**src/rtl/rf_win_pkg.sv**
```systemverilog
// Shared types and defaults for the register-window manager and its
// spill/fill sequencer.
package rf_win_pkg;

  typedef enum logic [1:0] {
    XS_IDLE    = 2'd0,
    XS_SPILL   = 2'd1,
    XS_FILL_RD = 2'd2,
    XS_FILL_WR = 2'd3
  } xfer_state_e;

  localparam int          XFER_BEATS     = 4;
  localparam logic [15:0] SPILL_BASE_DEF = 16'hFF00;

  function automatic int num_win(input int addr_w, input int win_step);
    return (1 << addr_w) / win_step;
  endfunction

endpackage

```
**src/rtl/rf_win_xfer.sv**
```systemverilog
// Four-beat spill/fill sequencer: walks one window between the RF L-port and
// data memory, then holds busy for one commit cycle (done) so the owner can
// move its pointers.
module rf_win_xfer
  import rf_win_pkg::*;
#(
  parameter int ADDR_W   = 6,
  parameter int DATA_W   = 16,
  parameter int WIN_SIZE = XFER_BEATS,
  parameter int WIN_STEP = 4,
  localparam int LADDR_W = $clog2(WIN_SIZE)
) (
  input  logic               clk,
  input  logic               rst,
  input  logic               start_spill,
  input  logic               start_fill,
  input  logic [ADDR_W-1:0]  base,
  input  logic [15:0]        sp,
  input  logic [DATA_W-1:0]  rf_lout,
  input  logic [DATA_W-1:0]  mem_rdata,
  input  logic               mem_ack,
  output logic               busy,
  output logic               done,
  output logic               done_fill,
  output logic               rf_own,
  output logic [ADDR_W-1:0]  rf_base,
  output logic [LADDR_W-1:0] rf_laddr,
  output logic               rf_lwrite,
  output logic               rf_hwrite,
  output logic [DATA_W-1:0]  rf_wdata,
  output logic               mem_req,
  output logic               mem_we,
  output logic [15:0]        mem_addr,
  output logic [DATA_W-1:0]  mem_wdata
);

  xfer_state_e        state_q, state_d;
  logic [LADDR_W-1:0] beat_q, beat_d;
  logic               fill_q, fill_d;
  logic               fin_q, fin_d;
  logic [DATA_W-1:0]  rdata_q, rdata_d;
  logic               last_beat;
  logic [15:0]        beat_w;

  assign last_beat = (beat_q == LADDR_W'(WIN_SIZE - 1));
  assign beat_w    = 16'(beat_q);

  always_comb begin
    state_d = state_q;
    beat_d  = beat_q;
    fill_d  = fill_q;
    fin_d   = 1'b0;
    rdata_d = rdata_q;
    unique case (state_q)
      XS_IDLE: begin
        if (start_spill) begin
          state_d = XS_SPILL;
          beat_d  = '0;
          fill_d  = 1'b0;
        end else if (start_fill) begin
          state_d = XS_FILL_RD;
          beat_d  = '0;
          fill_d  = 1'b1;
        end
      end
      XS_SPILL: begin
        if (mem_ack) begin
          if (last_beat) begin
            state_d = XS_IDLE;
            fin_d   = 1'b1;
          end else begin
            beat_d = beat_q + 1'b1;
          end
        end
      end
      XS_FILL_RD: begin
        if (mem_ack) begin
          rdata_d = mem_rdata;
          state_d = XS_FILL_WR;
        end
      end
      XS_FILL_WR: begin
        if (last_beat) begin
          state_d = XS_IDLE;
          fin_d   = 1'b1;
        end else begin
          beat_d  = beat_q + 1'b1;
          state_d = XS_FILL_RD;
        end
      end
      default: state_d = XS_IDLE;
    endcase
  end

  // Spill targets the window just above base, fill the one just below; fill
  // walks memory downward so the top word lands in the last register.
  always_comb begin
    busy      = (state_q != XS_IDLE) || fin_q;
    done      = fin_q;
    done_fill = fill_q;
    rf_own    = busy;
    rf_base   = base;
    rf_laddr  = '0;
    if (busy) begin
      rf_base  = fill_q ? (base - ADDR_W'(WIN_STEP)) : (base + ADDR_W'(WIN_STEP));
      rf_laddr = fill_q ? (LADDR_W'(WIN_SIZE - 1) - beat_q) : beat_q;
    end
    rf_lwrite = (state_q == XS_FILL_WR);
    rf_hwrite = (state_q == XS_FILL_WR);
    rf_wdata  = rdata_q;
    mem_req   = (state_q == XS_SPILL) || (state_q == XS_FILL_RD);
    mem_we    = (state_q == XS_SPILL);
    mem_wdata = (state_q == XS_SPILL) ? rf_lout : '0;
    unique case (state_q)
      XS_SPILL:   mem_addr = sp + beat_w;
      XS_FILL_RD: mem_addr = sp - 16'd1 - beat_w;
      default:    mem_addr = sp;
    endcase
  end

  always_ff @(posedge clk) begin
    if (rst) begin
      state_q <= XS_IDLE;
      beat_q  <= '0;
      fill_q  <= 1'b0;
      fin_q   <= 1'b0;
      rdata_q <= '0;
    end else begin
      state_q <= state_d;
      beat_q  <= beat_d;
      fill_q  <= fill_d;
      fin_q   <= fin_d;
      rdata_q <= rdata_d;
    end
  end

endmodule

```
**src/rtl/rf_window_ctrl.sv**
```systemverilog
// Register-window manager: owns Base and the resident/spilled window counts,
// decodes push/pop/set_base and hands overflowing windows to rf_win_xfer.
module rf_window_ctrl
  import rf_win_pkg::*;
#(
  parameter int              ADDR_W     = 6,
  parameter int              DATA_W     = 16,
  parameter int              WIN_SIZE   = XFER_BEATS,
  parameter int              WIN_STEP   = 4,
  parameter logic [ADDR_W-1:0] RESET_BASE = '0,
  parameter logic [15:0]     SPILL_BASE = SPILL_BASE_DEF,
  parameter int              SPILL_MAX  = 64,
  localparam int             LADDR_W    = $clog2(WIN_SIZE)
) (
  input  logic               clk,
  input  logic               rst,
  input  logic               push,
  input  logic               pop,
  input  logic               set_base,
  input  logic [ADDR_W-1:0]  base_in,
  output logic [ADDR_W-1:0]  base,
  output logic               busy,
  output logic [7:0]         depth,
  output logic               ovf,
  output logic               unf,
  output logic               cmd_err,
  output logic               rf_own,
  output logic [ADDR_W-1:0]  rf_base,
  output logic [LADDR_W-1:0] rf_laddr,
  output logic               rf_lwrite,
  output logic               rf_hwrite,
  output logic [DATA_W-1:0]  rf_wdata,
  input  logic [DATA_W-1:0]  rf_lout,
  output logic               mem_req,
  output logic               mem_we,
  output logic [15:0]        mem_addr,
  output logic [DATA_W-1:0]  mem_wdata,
  input  logic [DATA_W-1:0]  mem_rdata,
  input  logic               mem_ack
);

  localparam int NUM_WIN = num_win(ADDR_W, WIN_STEP);
  localparam int RES_W   = $clog2(NUM_WIN + 1);
  localparam int SPL_W   = $clog2(SPILL_MAX + 1);

  logic [ADDR_W-1:0] base_q, base_d;
  logic [RES_W-1:0]  resident_q, resident_d;
  logic [SPL_W-1:0]  spilled_q, spilled_d;
  logic [15:0]       sp_q, sp_d;
  logic              ovf_q, ovf_d, unf_q, unf_d, cmd_err_q, cmd_err_d;
  logic              start_spill, start_fill;
  logic              x_busy, x_done, x_done_fill;
  logic [1:0]        n_cmd;

  assign n_cmd = 2'(push) + 2'(pop) + 2'(set_base);

  always_comb begin
    base_d      = base_q;
    resident_d  = resident_q;
    spilled_d   = spilled_q;
    sp_d        = sp_q;
    ovf_d       = 1'b0;
    unf_d       = 1'b0;
    cmd_err_d   = 1'b0;
    start_spill = 1'b0;
    start_fill  = 1'b0;
    if (x_done) begin
      // Transfer finished: the window has moved, resident count is unchanged.
      if (x_done_fill) begin
        base_d    = base_q - ADDR_W'(WIN_STEP);
        spilled_d = spilled_q - 1'b1;
        sp_d      = sp_q - 16'(WIN_SIZE);
      end else begin
        base_d    = base_q + ADDR_W'(WIN_STEP);
        spilled_d = spilled_q + 1'b1;
        sp_d      = sp_q + 16'(WIN_SIZE);
      end
    end else if (!x_busy) begin
      if (n_cmd > 2'd1) begin
        cmd_err_d = 1'b1;
      end else if (set_base) begin
        base_d     = base_in;
        resident_d = RES_W'(1);
        spilled_d  = '0;
        sp_d       = SPILL_BASE;
      end else if (push) begin
        if (resident_q < RES_W'(NUM_WIN)) begin
          base_d     = base_q + ADDR_W'(WIN_STEP);
          resident_d = resident_q + 1'b1;
        end else if (spilled_q < SPL_W'(SPILL_MAX)) begin
          start_spill = 1'b1;
        end else begin
          ovf_d = 1'b1;
        end
      end else if (pop) begin
        if (resident_q > RES_W'(1)) begin
          base_d     = base_q - ADDR_W'(WIN_STEP);
          resident_d = resident_q - 1'b1;
        end else if (spilled_q != '0) begin
          start_fill = 1'b1;
        end else begin
          unf_d = 1'b1;
        end
      end
    end
  end

  always_ff @(posedge clk) begin
    if (rst) begin
      base_q     <= RESET_BASE;
      resident_q <= RES_W'(1);
      spilled_q  <= '0;
      sp_q       <= SPILL_BASE;
      ovf_q      <= 1'b0;
      unf_q      <= 1'b0;
      cmd_err_q  <= 1'b0;
    end else begin
      base_q     <= base_d;
      resident_q <= resident_d;
      spilled_q  <= spilled_d;
      sp_q       <= sp_d;
      ovf_q      <= ovf_d;
      unf_q      <= unf_d;
      cmd_err_q  <= cmd_err_d;
    end
  end

  assign base    = base_q;
  assign depth   = 8'(resident_q) + 8'(spilled_q);
  assign ovf     = ovf_q;
  assign unf     = unf_q;
  assign cmd_err = cmd_err_q;
  assign busy    = x_busy;

  rf_win_xfer #(
    .ADDR_W   (ADDR_W),
    .DATA_W   (DATA_W),
    .WIN_SIZE (WIN_SIZE),
    .WIN_STEP (WIN_STEP)
  ) u_xfer (
    .clk         (clk),
    .rst         (rst),
    .start_spill (start_spill),
    .start_fill  (start_fill),
    .base        (base_q),
    .sp          (sp_q),
    .rf_lout     (rf_lout),
    .mem_rdata   (mem_rdata),
    .mem_ack     (mem_ack),
    .busy        (x_busy),
    .done        (x_done),
    .done_fill   (x_done_fill),
    .rf_own      (rf_own),
    .rf_base     (rf_base),
    .rf_laddr    (rf_laddr),
    .rf_lwrite   (rf_lwrite),
    .rf_hwrite   (rf_hwrite),
    .rf_wdata    (rf_wdata),
    .mem_req     (mem_req),
    .mem_we      (mem_we),
    .mem_addr    (mem_addr),
    .mem_wdata   (mem_wdata)
  );

endmodule
```
**config.mk**
```make
export PLATFORM = ihp-sg13g2
export DESIGN_NAME = rf_window_ctrl
export DESIGN_NICKNAME = d
export VERILOG_FILES = /design/src/rtl/rf_win_pkg.sv /design/src/rtl/rf_win_xfer.sv /design/src/rtl/rf_window_ctrl.sv
export SDC_FILE = /design/constraint.sdc
export NUM_CORES = 1
export LEC_CHECK = 0
export BUFFER_PORTS_ARGS = -buffer_cell sg13g2_buf_4
export CAP_MARGIN = 20
export CORE_AREA = 20 20 133 136
export DETAILED_ROUTE_END_ITERATION = 8
export DIE_AREA = 0 0 153 156
export PLACE_DENSITY = 0.86
export SYNTH_ARGS = -nofsm -noshare
export SYNTH_HDL_FRONTEND = slang
export SYNTH_SLANG_ARGS = --single-unit
```
**constraint.sdc**
```tcl
create_clock -name clk -period 2 [get_ports clk]
set_input_delay 0.2 -clock clk [delete_from_list [all_inputs] [get_ports clk]]
set_output_delay 0.2 -clock clk [all_outputs]
set_load 0.01 [all_outputs]
```
==> run_results.csv, run 1 <==
group,metric,value,unit
timing,finalSetupViolations,0,
logic_synthesis,yosysWarningCount,1,
run_status,failed_checks,"fanout limit",
detailed_routing,first_pass_iters,4,
timing,timing.slew.headroom,86.51,%
job,cap_violations,0,
worst_setup_path,regToRegStartpoint,"resident_q[3]$_SDFFE_PP0P_",
die,floorplan.initialDensity,59.47,%
timing,grt_setup_unrepaired,"no",
detailed_routing,detail_route.wirelength,16.73,mm
clock_tree,clk_transition_reported_paths,0.03,ns
power,total_leakage_power,235.6,nW
layout,layout.cell_area.non_filler,9760,µm²
min_path,hold_path_class,"in2reg",
die,floorplan.die.width,153,µm
global_route,number_of_antenna_violations_at_the_first_check_in_global_routing,0,
logic_synthesis,synth_area_per_cell,13.95,µm²
layout,layout-drive-gt1-share,20.45,%
layout,area_delta_synth_final,32.72,%
timing,max_freq,574.7,MHz
layout,multi_input_gate_area,3952,µm²
worst_setup_path,critical_path.endpoint_type,"primary output",
logic_synthesis,seq_area_frac_synth,37.97,%
global_route,gr-total-overflow,0,
timing,fin_worst_skew,0.003985,ns
die,top_level_ports,123,
die,tapCellCount,0,
worst_setup_path,critical_path_arrival,1.54,ns
layout,fillers,543,
clock_tree,h-tree-depth,4,
logic_synthesis,top_reg_cell_synth,"sg13g2_dfrbpq_1",
layout,final_net_count,753,
global_route,global_route_wire_length_before_repair,25.81,mm
worst_setup_path,largest_fanout_on_the_critical_path,6,
place,gpl.final_weighted_congestion,0.5305,
power,power-per-cell-area,275.4,nW/µm²
place,area_of_placed_instances,9321,µm²
die,placementRows,29,
clock_tree,cts_tree,"built",
global_route,grt_use_total,9.466,%
place,placement.io_buffers,122,
worst_setup_path,critPathKind,"reg2out",
timing,drv_slew,0,
detailed_routing,viasPerCell,5.699,
detailed_routing,route.vias.total,4069,
timing,fanout_violations,1,
timing,worst-slew-pin-transition,0.3382,ns
timing,timing_hold_violations_final,0,
min_path,hold_path_startpoint,"mem_rdata[9]",
detailed_routing,drtIter0Drc,273,
clock_tree,inserted_clock_buffers,17,
layout,mostFrequentLayoutCell,"sg13g2_buf_4",
place,detailedPlacementHpwl,13.71,mm
global_route,largest_net_degree_at_the_start_of_global_routing,17,
logic_synthesis,synth_area,7354,µm²
layout,antenna_cells_inserted,0,
detailed_routing,remaining_antenna_violation_count_after_routing,0,
logic_synthesis,postSynthRegisterBits,57,
clock_tree,ctsLongestPathBuffers,2,
detailed_routing,wl_per_cell,23.43,µm
global_route,number_of_global_route_vias_before_repair,3816,
clock_tree,clock_sinks,57,
die,core_area,12370,µm²
logic_synthesis,yosys.cell_types.count,36,
layout,most-common-layout-cells,"sg13g2_buf_4 (123), sg13g2_nand2_1 (68), sg13g2_dfrbpq_1 (57), sg13g2_tiehi (57)",
clock_tree,clockRootBuffer,"sg13g2_buf_4",
clock_tree,clkLatencyLatePin,0.33,ns
worst_setup_path,timing.critical_path.from,"u_xfer.state_q[1]$_SDFFE_PP0P_",
timing,setup-tns-final,0,ns
clock_tree,cts.repair.resized,0,
layout,area.sequential,2792,µm²
power,ir_worst_vdd,7.386,mV
timing,layout_worst_path_cycle_share,87.01,%
logic_synthesis,synthesis.instances,527,
die,die-height,156,µm
timing,period_needed,1.740,ns
power,finalPower,2.688,mW
die,die_area,23870,µm²
worst_setup_path,critical_path.startpoint_type,"flip-flop",
detailed_routing,drc,0,
worst_setup_path,cp.required,1.80,ns
run_status,run_status,"finished with violations",
## power by group
group,total [mW],switching (mW),internal (mW)
sequential,1.54,0.00903,1.53
clock,0.962,0.351,0.612
combinational,0.185,0.0876,0.0970
## metal layers
metal	track usage [%]	vias up	part of all wire [%]	routed length (µm)
Metal1	-	2118	-	-
Metal2	28.56	1817	61	10240
Metal3	11.64	134	35	5815
Metal4	0	0	4.0	677
Metal5	0	-	0	0
## state kept, by name, summed over array words and instances, names as in the netlist, 2 cells and up
register         count
sp_q                14
spilled_q            7
u_xfer.rf_wdata     16
base                 6
resident_q           5
u_xfer.beat_q        2
u_xfer.state_q       2
## stage by stage
stage	hold WS, ns	utilization, %	worst slack [ns]	std cells
after global placement	0.2878	75.38	0.4982	689
after floorplan	0.3029	-	0.7142	583
after CTS	0.02148	78.86	0.08771	713
after global routing	0.01459	78.93	0.1348	714
final	0.04045	78.93	0.2598	714
after detailed placement	0.2937	75.38	0.4557	689
## cell type report
class / instances / share of cell area, %
Multi-Input combinational cell: 396 / 40.49
Sequential cell: 57 / 28.61
Timing Repair Buffer: 168 / 21.58
Tie cell: 57 / 4.239
Clock buffer: 17 / 4.016
Inverter: 12 / 0.6693
Clock inverter: 7 / 0.3904
## kinds of logic (layout without fill, tap and decap cells)
logic type                after synthesis  in the layout  share of synthesized area, %
xor gates and xnor gates               40             40                         7.896
buffers and inverters                  73            204                         8.192
AOI/OAI and AO/OA                      99             99                         13.29
and+or+nand+nor                       245            245                         29.58
DFF                                    57             57                         37.97
muxes                                  12             12                         2.961
other                                   1             57                       0.09870
## synth_stat cells (all sizes together) (2+ instances only)
cell / instances / area [µm²]
nor4: 7 / 97.98
nor3: 34 / 315.7
o21ai: 29 / 263.1
a21oi: 45 / 408.2
or2: 8 / 72.58
and2: 26 / 235.9
and3: 9 / 114.3
or3: 3 / 38.10
nor2b: 11 / 103.4
xnor2: 20 / 290.3
a221oi: 5 / 72.58
nand3: 7 / 63.50
buf: 61 / 537.1
nor2: 40 / 290.3
mux2: 12 / 217.7
nand2: 69 / 504.4
nand2b: 14 / 132.5
inv: 12 / 65.32
dfrbpq: 57 / 2792
xor2: 20 / 290.3
and4: 2 / 29.03
nand4: 8 / 87.09
nand3b: 6 / 76.20
a22oi: 11 / 119.3
a21o: 9 / 114.3
## repair_timing
action | in CTS | in global routing
hold buffers | 0 | 0
setup buffers | 0 | 1
endpoints found under the setup margin | 0 | 1
## worst paths after layout
path	to	slack, ns	cells after the start
setup / recovery	mem_addr[14]	0.26	6
setup reg to reg	base[2]$_SDFFE_PP0P_	0.54	7
hold reg to reg	u_xfer.rf_wdata[4]$_SDFFE_PP0P_	0.30	2
hold / removal	u_xfer.rf_wdata[9]$_SDFFE_PP0P_	0.04	3
## worst max-delay path, cell delays in order, from the launching register on
cell	delay [ns]
sg13g2_dfrbpq_1	0.22
sg13g2_nor2b_2	0.21
sg13g2_nand4_1	0.19
sg13g2_or2_1	0.21
sg13g2_or3_1	0.17
sg13g2_xnor2_1	0.09
sg13g2_buf_4	0.12
Note: power is estimated with default switching activity, not from simulation.
==> run 2: changes to the inputs <==
ABC_AREA = 1   (was default)
CORE_AREA = 20 20 134 137   (was 20 20 133 136)
DIE_AREA = 0 0 154 157   (was 0 0 153 156)
TNS_END_PERCENT = 100   (was default)
==> run 2 against run 1 <==
Against the previous run: the run still ends with fanout limit unresolved; sequential power up 14%; worst hold slack worse by 0.022 ns; worst setup slack worse by 0.13 ns; combinational power rose to 6.3 times the previous value; sequential share of layout area down 0.34 points; count of clock-buffer cells in the layout unchanged; fmax down 7.0%; sequential cell count unchanged; design area up 1.3%; first-iteration DRC count down 12%; synthesized area up 1.6%; via count up 2.9%; largest cell class unchanged; largest power group unchanged.
==> run_results.csv, run 2 <==
group,metric,value,unit
logic_synthesis,netlist_top_cells_area,"sg13g2_dfrbpq_1 (37%), sg13g2_a21oi_1 (8.3%), sg13g2_o21ai_1 (6.7%)",
layout,largest_register_ff_count,16,
detailed_routing,route.vias.total,4187,
layout,mostFrequentLayoutCell,"sg13g2_buf_4",
worst_setup_path,rr_worst_depth,18,
worst_setup_path,timing.critical_path.from,"u_xfer.state_q[0]$_SDFFE_PP0P_",
detailed_routing,drc,0,
place,area_of_placed_instances,9344,µm²
detailed_routing,route.metal4.wl,611,µm
logic_synthesis,yosysWarningCount,1,
detailed_routing,routedLengthmetal2,9.539,mm
timing,max_freq,534.3,MHz
logic_synthesis,postSynthRegisterBits,57,
die,core_area,12900,µm²
global_route,gr-total-overflow,0,
logic_synthesis,synthesis.instances,564,
detailed_routing,wl_per_cell,22.12,µm
die,placementRows,30,
layout,area_delta_synth_final,32.38,%
timing,drv_slew,0,
power,power-per-cell-area,393.6,nW/µm²
die,floorplan.initialDensity,57.90,%
logic_synthesis,synth_area_per_cell,13.24,µm²
run_status,failed_checks,"fanout limit",
run_status,run_status,"finished with violations",
global_route,number_of_antenna_violations_at_the_first_check_in_global_routing,0,
detailed_routing,remaining_antenna_violation_count_after_routing,0,
worst_setup_path,largest_fanout_on_the_critical_path,5,
layout,final_net_count,804,
detailed_routing,detail_route.wirelength,16.92,mm
logic_synthesis,top_reg_cell_synth,"sg13g2_dfrbpq_1",
min_path,cells_on_worst_hold_path,2,
die,tapCellCount,0,
place,gpl.final_weighted_congestion,0.5835,
timing,worst-slew-pin-transition,0.3950,ns
clock_tree,clockRootBuffer,"sg13g2_buf_4",
detailed_routing,drtIter0Drc,239,
timing,fin_worst_hold_slack,0.01878,ns
worst_setup_path,critical_path.startpoint_type,"flip-flop",
timing,layout_worst_path_cycle_share,93.58,%
layout,finalNonFillerCells,765,
clock_tree,h-tree-depth,4,
global_route,global_route_wire_length_before_repair,26.20,mm
min_path,hold_path_startpoint,"rst",
die,die-height,157,µm
timing,finalSetupViolations,0,
timing,timing.slew.headroom,84.25,%
detailed_routing,viasPerCell,5.473,
timing,period_needed,1.872,ns
clock_tree,cts_tree,"built",
global_route,grt_use_total,9.551,%
place,placement.io_buffers,122,
min_path,min_to,"base[5]$_SDFFE_PP0P_",
global_route,number_of_global_route_vias_before_repair,4106,
power,ir_worst_vdd,3.154,mV
timing,setup-tns-final,0,ns
worst_setup_path,critical_path_arrival,1.67,ns
job,cap_violations,0,
logic_synthesis,yosys.cell_types.count,33,
clock_tree,inserted_clock_buffers,17,
worst_setup_path,r2r_setup_slack,0.20,ns
layout,layout.cell_area.non_filler,9888,µm²
layout,most-common-layout-cells,"sg13g2_buf_4 (123), sg13g2_inv_1 (77), sg13g2_a21oi_1 (67)",
min_path,hold_path_class,"in2reg",
logic_synthesis,most_instantiated_cells_after_synthesis,"sg13g2_inv_1 (70), sg13g2_a21oi_1 (68), sg13g2_nand2_1 (61)",
worst_setup_path,critPathKind,"reg2out",
layout,layout-drive-gt1-share,22.09,%
place,placed_cells,733,
worst_setup_path,regToRegStartpoint,"u_xfer.done_fill$_SDFFE_PP0P_",
power,total_leakage_power,263.1,nW
clock_tree,clk_transition_reported_paths,0.03,ns
layout,antenna_cells_inserted,0,
logic_synthesis,synth_area,7470,µm²
timing,fanout_violations,1,
timing,fin_worst_skew,0.005550,ns
logic_synthesis,yosys.cell_count.top_type,"sg13g2_inv_1",
worst_setup_path,critical_path.endpoint_type,"primary output",
worst_setup_path,worstReg2RegEnd,"sp_q[15]$_SDFFE_PP1P_",
detailed_routing,routed-wl-metal3,6.729,mm
clock_tree,clock_sinks,57,
logic_synthesis,yosysTopAreaCellShare,37.38,%
logic_synthesis,seq_area_frac_synth,37.38,%
die,top_level_ports,123,
die,floorplan.die.width,154,µm
worst_setup_path,cp.required,1.80,ns
detailed_routing,first_pass_iters,4,
timing,timing_hold_violations_final,0,
clock_tree,ctsLongestPathBuffers,2,
die,die_area,24180,µm²
place,detailedPlacementHpwl,13.89,mm
global_route,largest_net_degree_at_the_start_of_global_routing,17,
logic_synthesis,synth_largest_area_cell,"sg13g2_dfrbpq_1",
clock_tree,clkLatencyLatePin,0.33,ns
[run 2: cell types whose count changed in the layout (fill, tap and decap cells not counted), sizes merged, moves of 12 or more]
cell   change
a21oi     +23
inv       +59
nor2b     +13
o21ai     +26
and2      -24
nor2      +21
buf       -12
nor3      -17
[run 2: metrics by stage]
step | utilization, % | setup WS (ns) | power (mW)
after global placement | 72.43 | 0.3057 | 2.884
final | 76.65 | 0.1285 | 3.892
after detailed placement | 72.43 | 0.2529 | 2.926
after global routing | 76.65 | -0.02099 | 4.080
after floorplan | - | 0.4844 | 2.316
after CTS | 75.94 | 0.03950 | 3.906
[run 2: critical path: stages, from the launching register on]
cell and delay, ns:
sg13g2_dfrbpq_1 0.21, sg13g2_inv_1 0.10, sg13g2_nand2_2 0.08, sg13g2_nor3_2 0.18
sg13g2_nand2_2 0.12, sg13g2_nor2_2 0.09, sg13g2_inv_1 0.06, sg13g2_nor3_2 0.13
sg13g2_buf_1 0.11, sg13g2_nand2b_1 0.07, sg13g2_xnor2_1 0.09, sg13g2_buf_4 0.12
[run 2: cell families after synthesis]
logic type                after synthesis  share of synthesized area [%]
buffers and inverters                 108                          12.05
other                                   1                        0.09716
xor gates and xnor gates               46                          8.939
DFF                                    57                          37.38
and+or+nand+nor                       220                          24.99
AOI/OAI and AO/OA                     131                          16.30
muxes                                   1                         0.2429
[run 2: worst max-delay path by stage]
stage | endpoint | slack, ns
6_report | mem_addr[10] | 0.13
5_1_grt | mem_addr[10] | -0.02
4_1_cts | depth[6] | 0.04
3_5_place_dp | mem_addr[15] | 0.25
3_3_place_gp | mem_addr[15] | 0.31
2_1_floorplan | sp_q[15]$_SDFFE_PP1P_ | 0.48
[run 2: report_power, final]
| group | total [mW] | internal (mW) | switching (mW) |
|---|---|---|---|
| clock | 0.967 | 0.612 | 0.355 |
| sequential | 1.76 | 1.68 | 0.0736 |
| combinational | 1.17 | 0.563 | 0.606 |
| total | 3.89 | 2.86 | 1.03 |
[run 2: layout make-up]
class	count	area (µm²)
Clock buffer	17	391.9
Clock inverter	7	38.10
Fill cell	582	3012
Inverter	71	391.9
Multi-Input combinational cell	398	3805
Sequential cell	57	2796
Tie cell	57	413.7
Timing Repair Buffer	158	2052
[run 2: what timing repair did]
item                                    CTS  global route
setup buffers                             0             6
hold buffers                              0             2
endpoints found under the setup margin    4             7
resized for setup                         3             5
pin swaps                                 0             5
hold endpoints to repair                  0             2
cloned                                    0             0
[run 2: per-layer routing]
layer	track usage, %	share of wire [%]
Metal5	0	0.25
Metal4	0.1752	3.6
Metal3	13.75	40
Metal2	25.97	56
==> run 3: changes to the inputs <==
CELL_PAD_IN_SITES_DETAIL_PLACEMENT = 0   (was default)
CELL_PAD_IN_SITES_GLOBAL_PLACEMENT = 1   (was default)
CORE_AREA = 20 20 152 155   (was 20 20 134 137)
DIE_AREA = 0 0 172 175   (was 0 0 154 157)
PLACE_DENSITY = 0.85   (was 0.86)
==> run 3 against run 2 <==
Against the previous run: the flow still finishes with violations (fanout limit); first-iteration DRC count is 23% lower; sequential share of layout area hardly changed; fmax is 2.7% higher; worst hold slack better by 0.0069 ns; register-to-register slack better by 0.02 ns.
==> run_results.csv, run 3 (synthesis gave the netlist of run 2 again) <==
group,metric,value,unit
power,total_leakage_power,519.9,nW
worst_setup_path,slowest_stage_cell_cp,"sg13g2_dfrbpq_2",
min_path,hold_path_class,"in2reg",
global_route,largest_net_degree_at_the_start_of_global_routing,17,
die,core_area,17400,µm²
timing,layout_worst_path_cycle_share,91.12,%
global_route,global_route_wire_length_before_repair,26.01,mm
layout,multi_input_gate_area,3805,µm²
detailed_routing,route.vias.total,4055,
clock_tree,ctsLongestPathBuffers,2,
clock_tree,clkLatencyLatePin,0.34,ns
layout,most-common-layout-cells,"sg13g2_buf_4 (123), sg13g2_inv_1 (76), sg13g2_a21oi_1 (67)",
timing,final.setup.worst_slack,0.1776,ns
detailed_routing,viasPerCell,5.308,
worst_setup_path,critical_path.cell_chain,"xor2_1 > nor2b_1 > a21oi_1 > a21oi_2 > nand2_1 > o21ai_1 > nand2_1 > o21ai_1 > nand2_2 > nor2_1 > buf_4",
worst_setup_path,critical_path.endpoint_type,"primary output",
die,placementRows,35,
die,die-height,175,µm
run_status,failed_checks,"fanout limit",
clock_tree,clock_sinks,57,
layout,final_net_count,803,
layout,finalNonFillerCells,764,
timing,timing_hold_violations_final,0,
layout,mostFrequentLayoutCell,"sg13g2_buf_4",
global_route,number_of_global_route_vias_before_repair,4057,
timing,worst-slew-pin-transition,0.3492,ns
worst_setup_path,largest_fanout_on_the_critical_path,6,
timing,drv_slew,0,
worst_setup_path,critical_path_arrival,1.62,ns
place,gpl.final_weighted_congestion,0.5548,
worst_setup_path,cp.required,1.80,ns
layout,layout.cell_area.non_filler,9890,µm²
power,power-per-cell-area,393.0,nW/µm²
detailed_routing,remaining_antenna_violation_count_after_routing,0,
place,area_of_placed_instances,9342,µm²
timing,finalSetupViolations,0,
die,floorplan.initialDensity,42.93,%
die,tapCellCount,0,
place,dpl_worst_slack,0.2476,ns
detailed_routing,drtIter0Drc,183,
layout,antenna_cells_inserted,0,
detailed_routing,first_pass_iters,4,
job,cap_violations,0,
place,detailedPlacementHpwl,13.51,mm
worst_setup_path,cp_num_buf_inv,1,
timing,grt_setup_unrepaired,"yes",
timing,fin_worst_skew,0.004627,ns
detailed_routing,wl_per_cell,22.04,µm
timing,fanout_violations,1,
layout,layout-drive-gt1-share,22.12,%
die,top_level_ports,123,
die,floorplan.die.width,172,µm
timing,timing.slew.headroom,86.07,%
global_route,gr-total-overflow,0,
timing,setup-tns-final,0,ns
die,die_area,30100,µm²
worst_setup_path,cpLargestDelayFamily,"simple AND/OR/NAND/NOR gates",
layout,area.sequential,2796,µm²
global_route,number_of_antenna_violations_at_the_first_check_in_global_routing,0,
clock_tree,inserted_clock_buffers,17,
worst_setup_path,critical_path.startpoint_type,"flip-flop",
clock_tree,h-tree-depth,4,
power,ir_worst_vdd,4.687,mV
clock_tree,clockRootBuffer,"sg13g2_buf_4",
layout,area_delta_synth_final,32.40,%
detailed_routing,detail_route.wirelength,16.84,mm
place,placed_cells,733,
worst_setup_path,critPathKind,"reg2out",
worst_setup_path,slowest_delay,0.23,ns
layout,largest_register_ff_count,16,
detailed_routing,drc,0,
timing,period_needed,1.822,ns
layout,fillers,1044,
timing,max_freq,548.7,MHz
global_route,grt_use_total,7.647,%
run_status,run_status,"finished with violations",
place,placement.io_buffers,122,
clock_tree,clk_transition_reported_paths,0.03,ns
clock_tree,cts_tree,"built",
[run 3: changes by cell type in the layout (fill, tap and decap cells not counted)]
cell	delta
sg13g2_buf_1	-1
sg13g2_buf_2	-1
sg13g2_inv_2	+1
sg13g2_inv_1	-1
sg13g2_dlygate4sd3_1	+1
[run 3: final timing paths]
kind | startpoint | to | slack (ns) | cells past startpoint
min reg2reg | u_xfer.rf_wdata[15]$_SDFFE_PP0P_ | u_xfer.rf_wdata[15]$_SDFFE_PP0P_ | 0.34 | 2
max | spilled_q[1]$_SDFFE_PP0P_ | depth[7] | 0.18 | 11
min | base_in[1] | base[1]$_SDFFE_PP0P_ | 0.03 | 3
max reg2reg | u_xfer.done_fill$_SDFFE_PP0P_ | sp_q[15]$_SDFFE_PP1P_ | 0.22 | 16
[run 3: tightest hold or removal path: stages]
cell,delay (ns)
sg13g2_buf_4,0.06
sg13g2_inv_1,0.03
sg13g2_a21oi_1,0.04
[run 3: timing repair]
item                       in CTS  in global routing
setup endpoints to repair       3                  7
hold buffers                    0                  3
resized for setup               2                  7
pin swaps                       0                  5
setup buffers                   0                  4
hold endpoints to repair        0                  3
[run 3: cell type report]
class,instances,area share (%)
multi-input combinational,398,38.47
clock inverter,7,0.3853
clock buffer,17,3.963
timing repair buffer,157,20.75
sequential,57,28.27
inverter,71,3.981
tie,57,4.183
[run 3: layer usage]
metal	track usage [%]	share of wire, %	wire length, µm	vias to the layer above
Metal2	19.40	56	9425	1817
Metal4	0.04460	1.5	245	0
Metal1	-	-	-	2186
Metal5	0	0	0	-
Metal3	11.89	43	7166	52
[run 3: metrics by stage]
step	util (%)	total power, mW	hold slack [ns]
finish	56.84	3.887	0.02567
global route	56.84	4.098	0.002332
CTS	56.27	3.922	0.01095
detailed placement	53.69	2.919	0.3288
global placement	53.69	2.905	0.3216
floorplan	-	2.316	0.2986
[run 3: power by group]
group	switching (mW)	total (mW)	internal, mW
logic	0.585	1.15	0.562
clock network	0.370	0.983	0.613
registers	0.0758	1.76	1.68
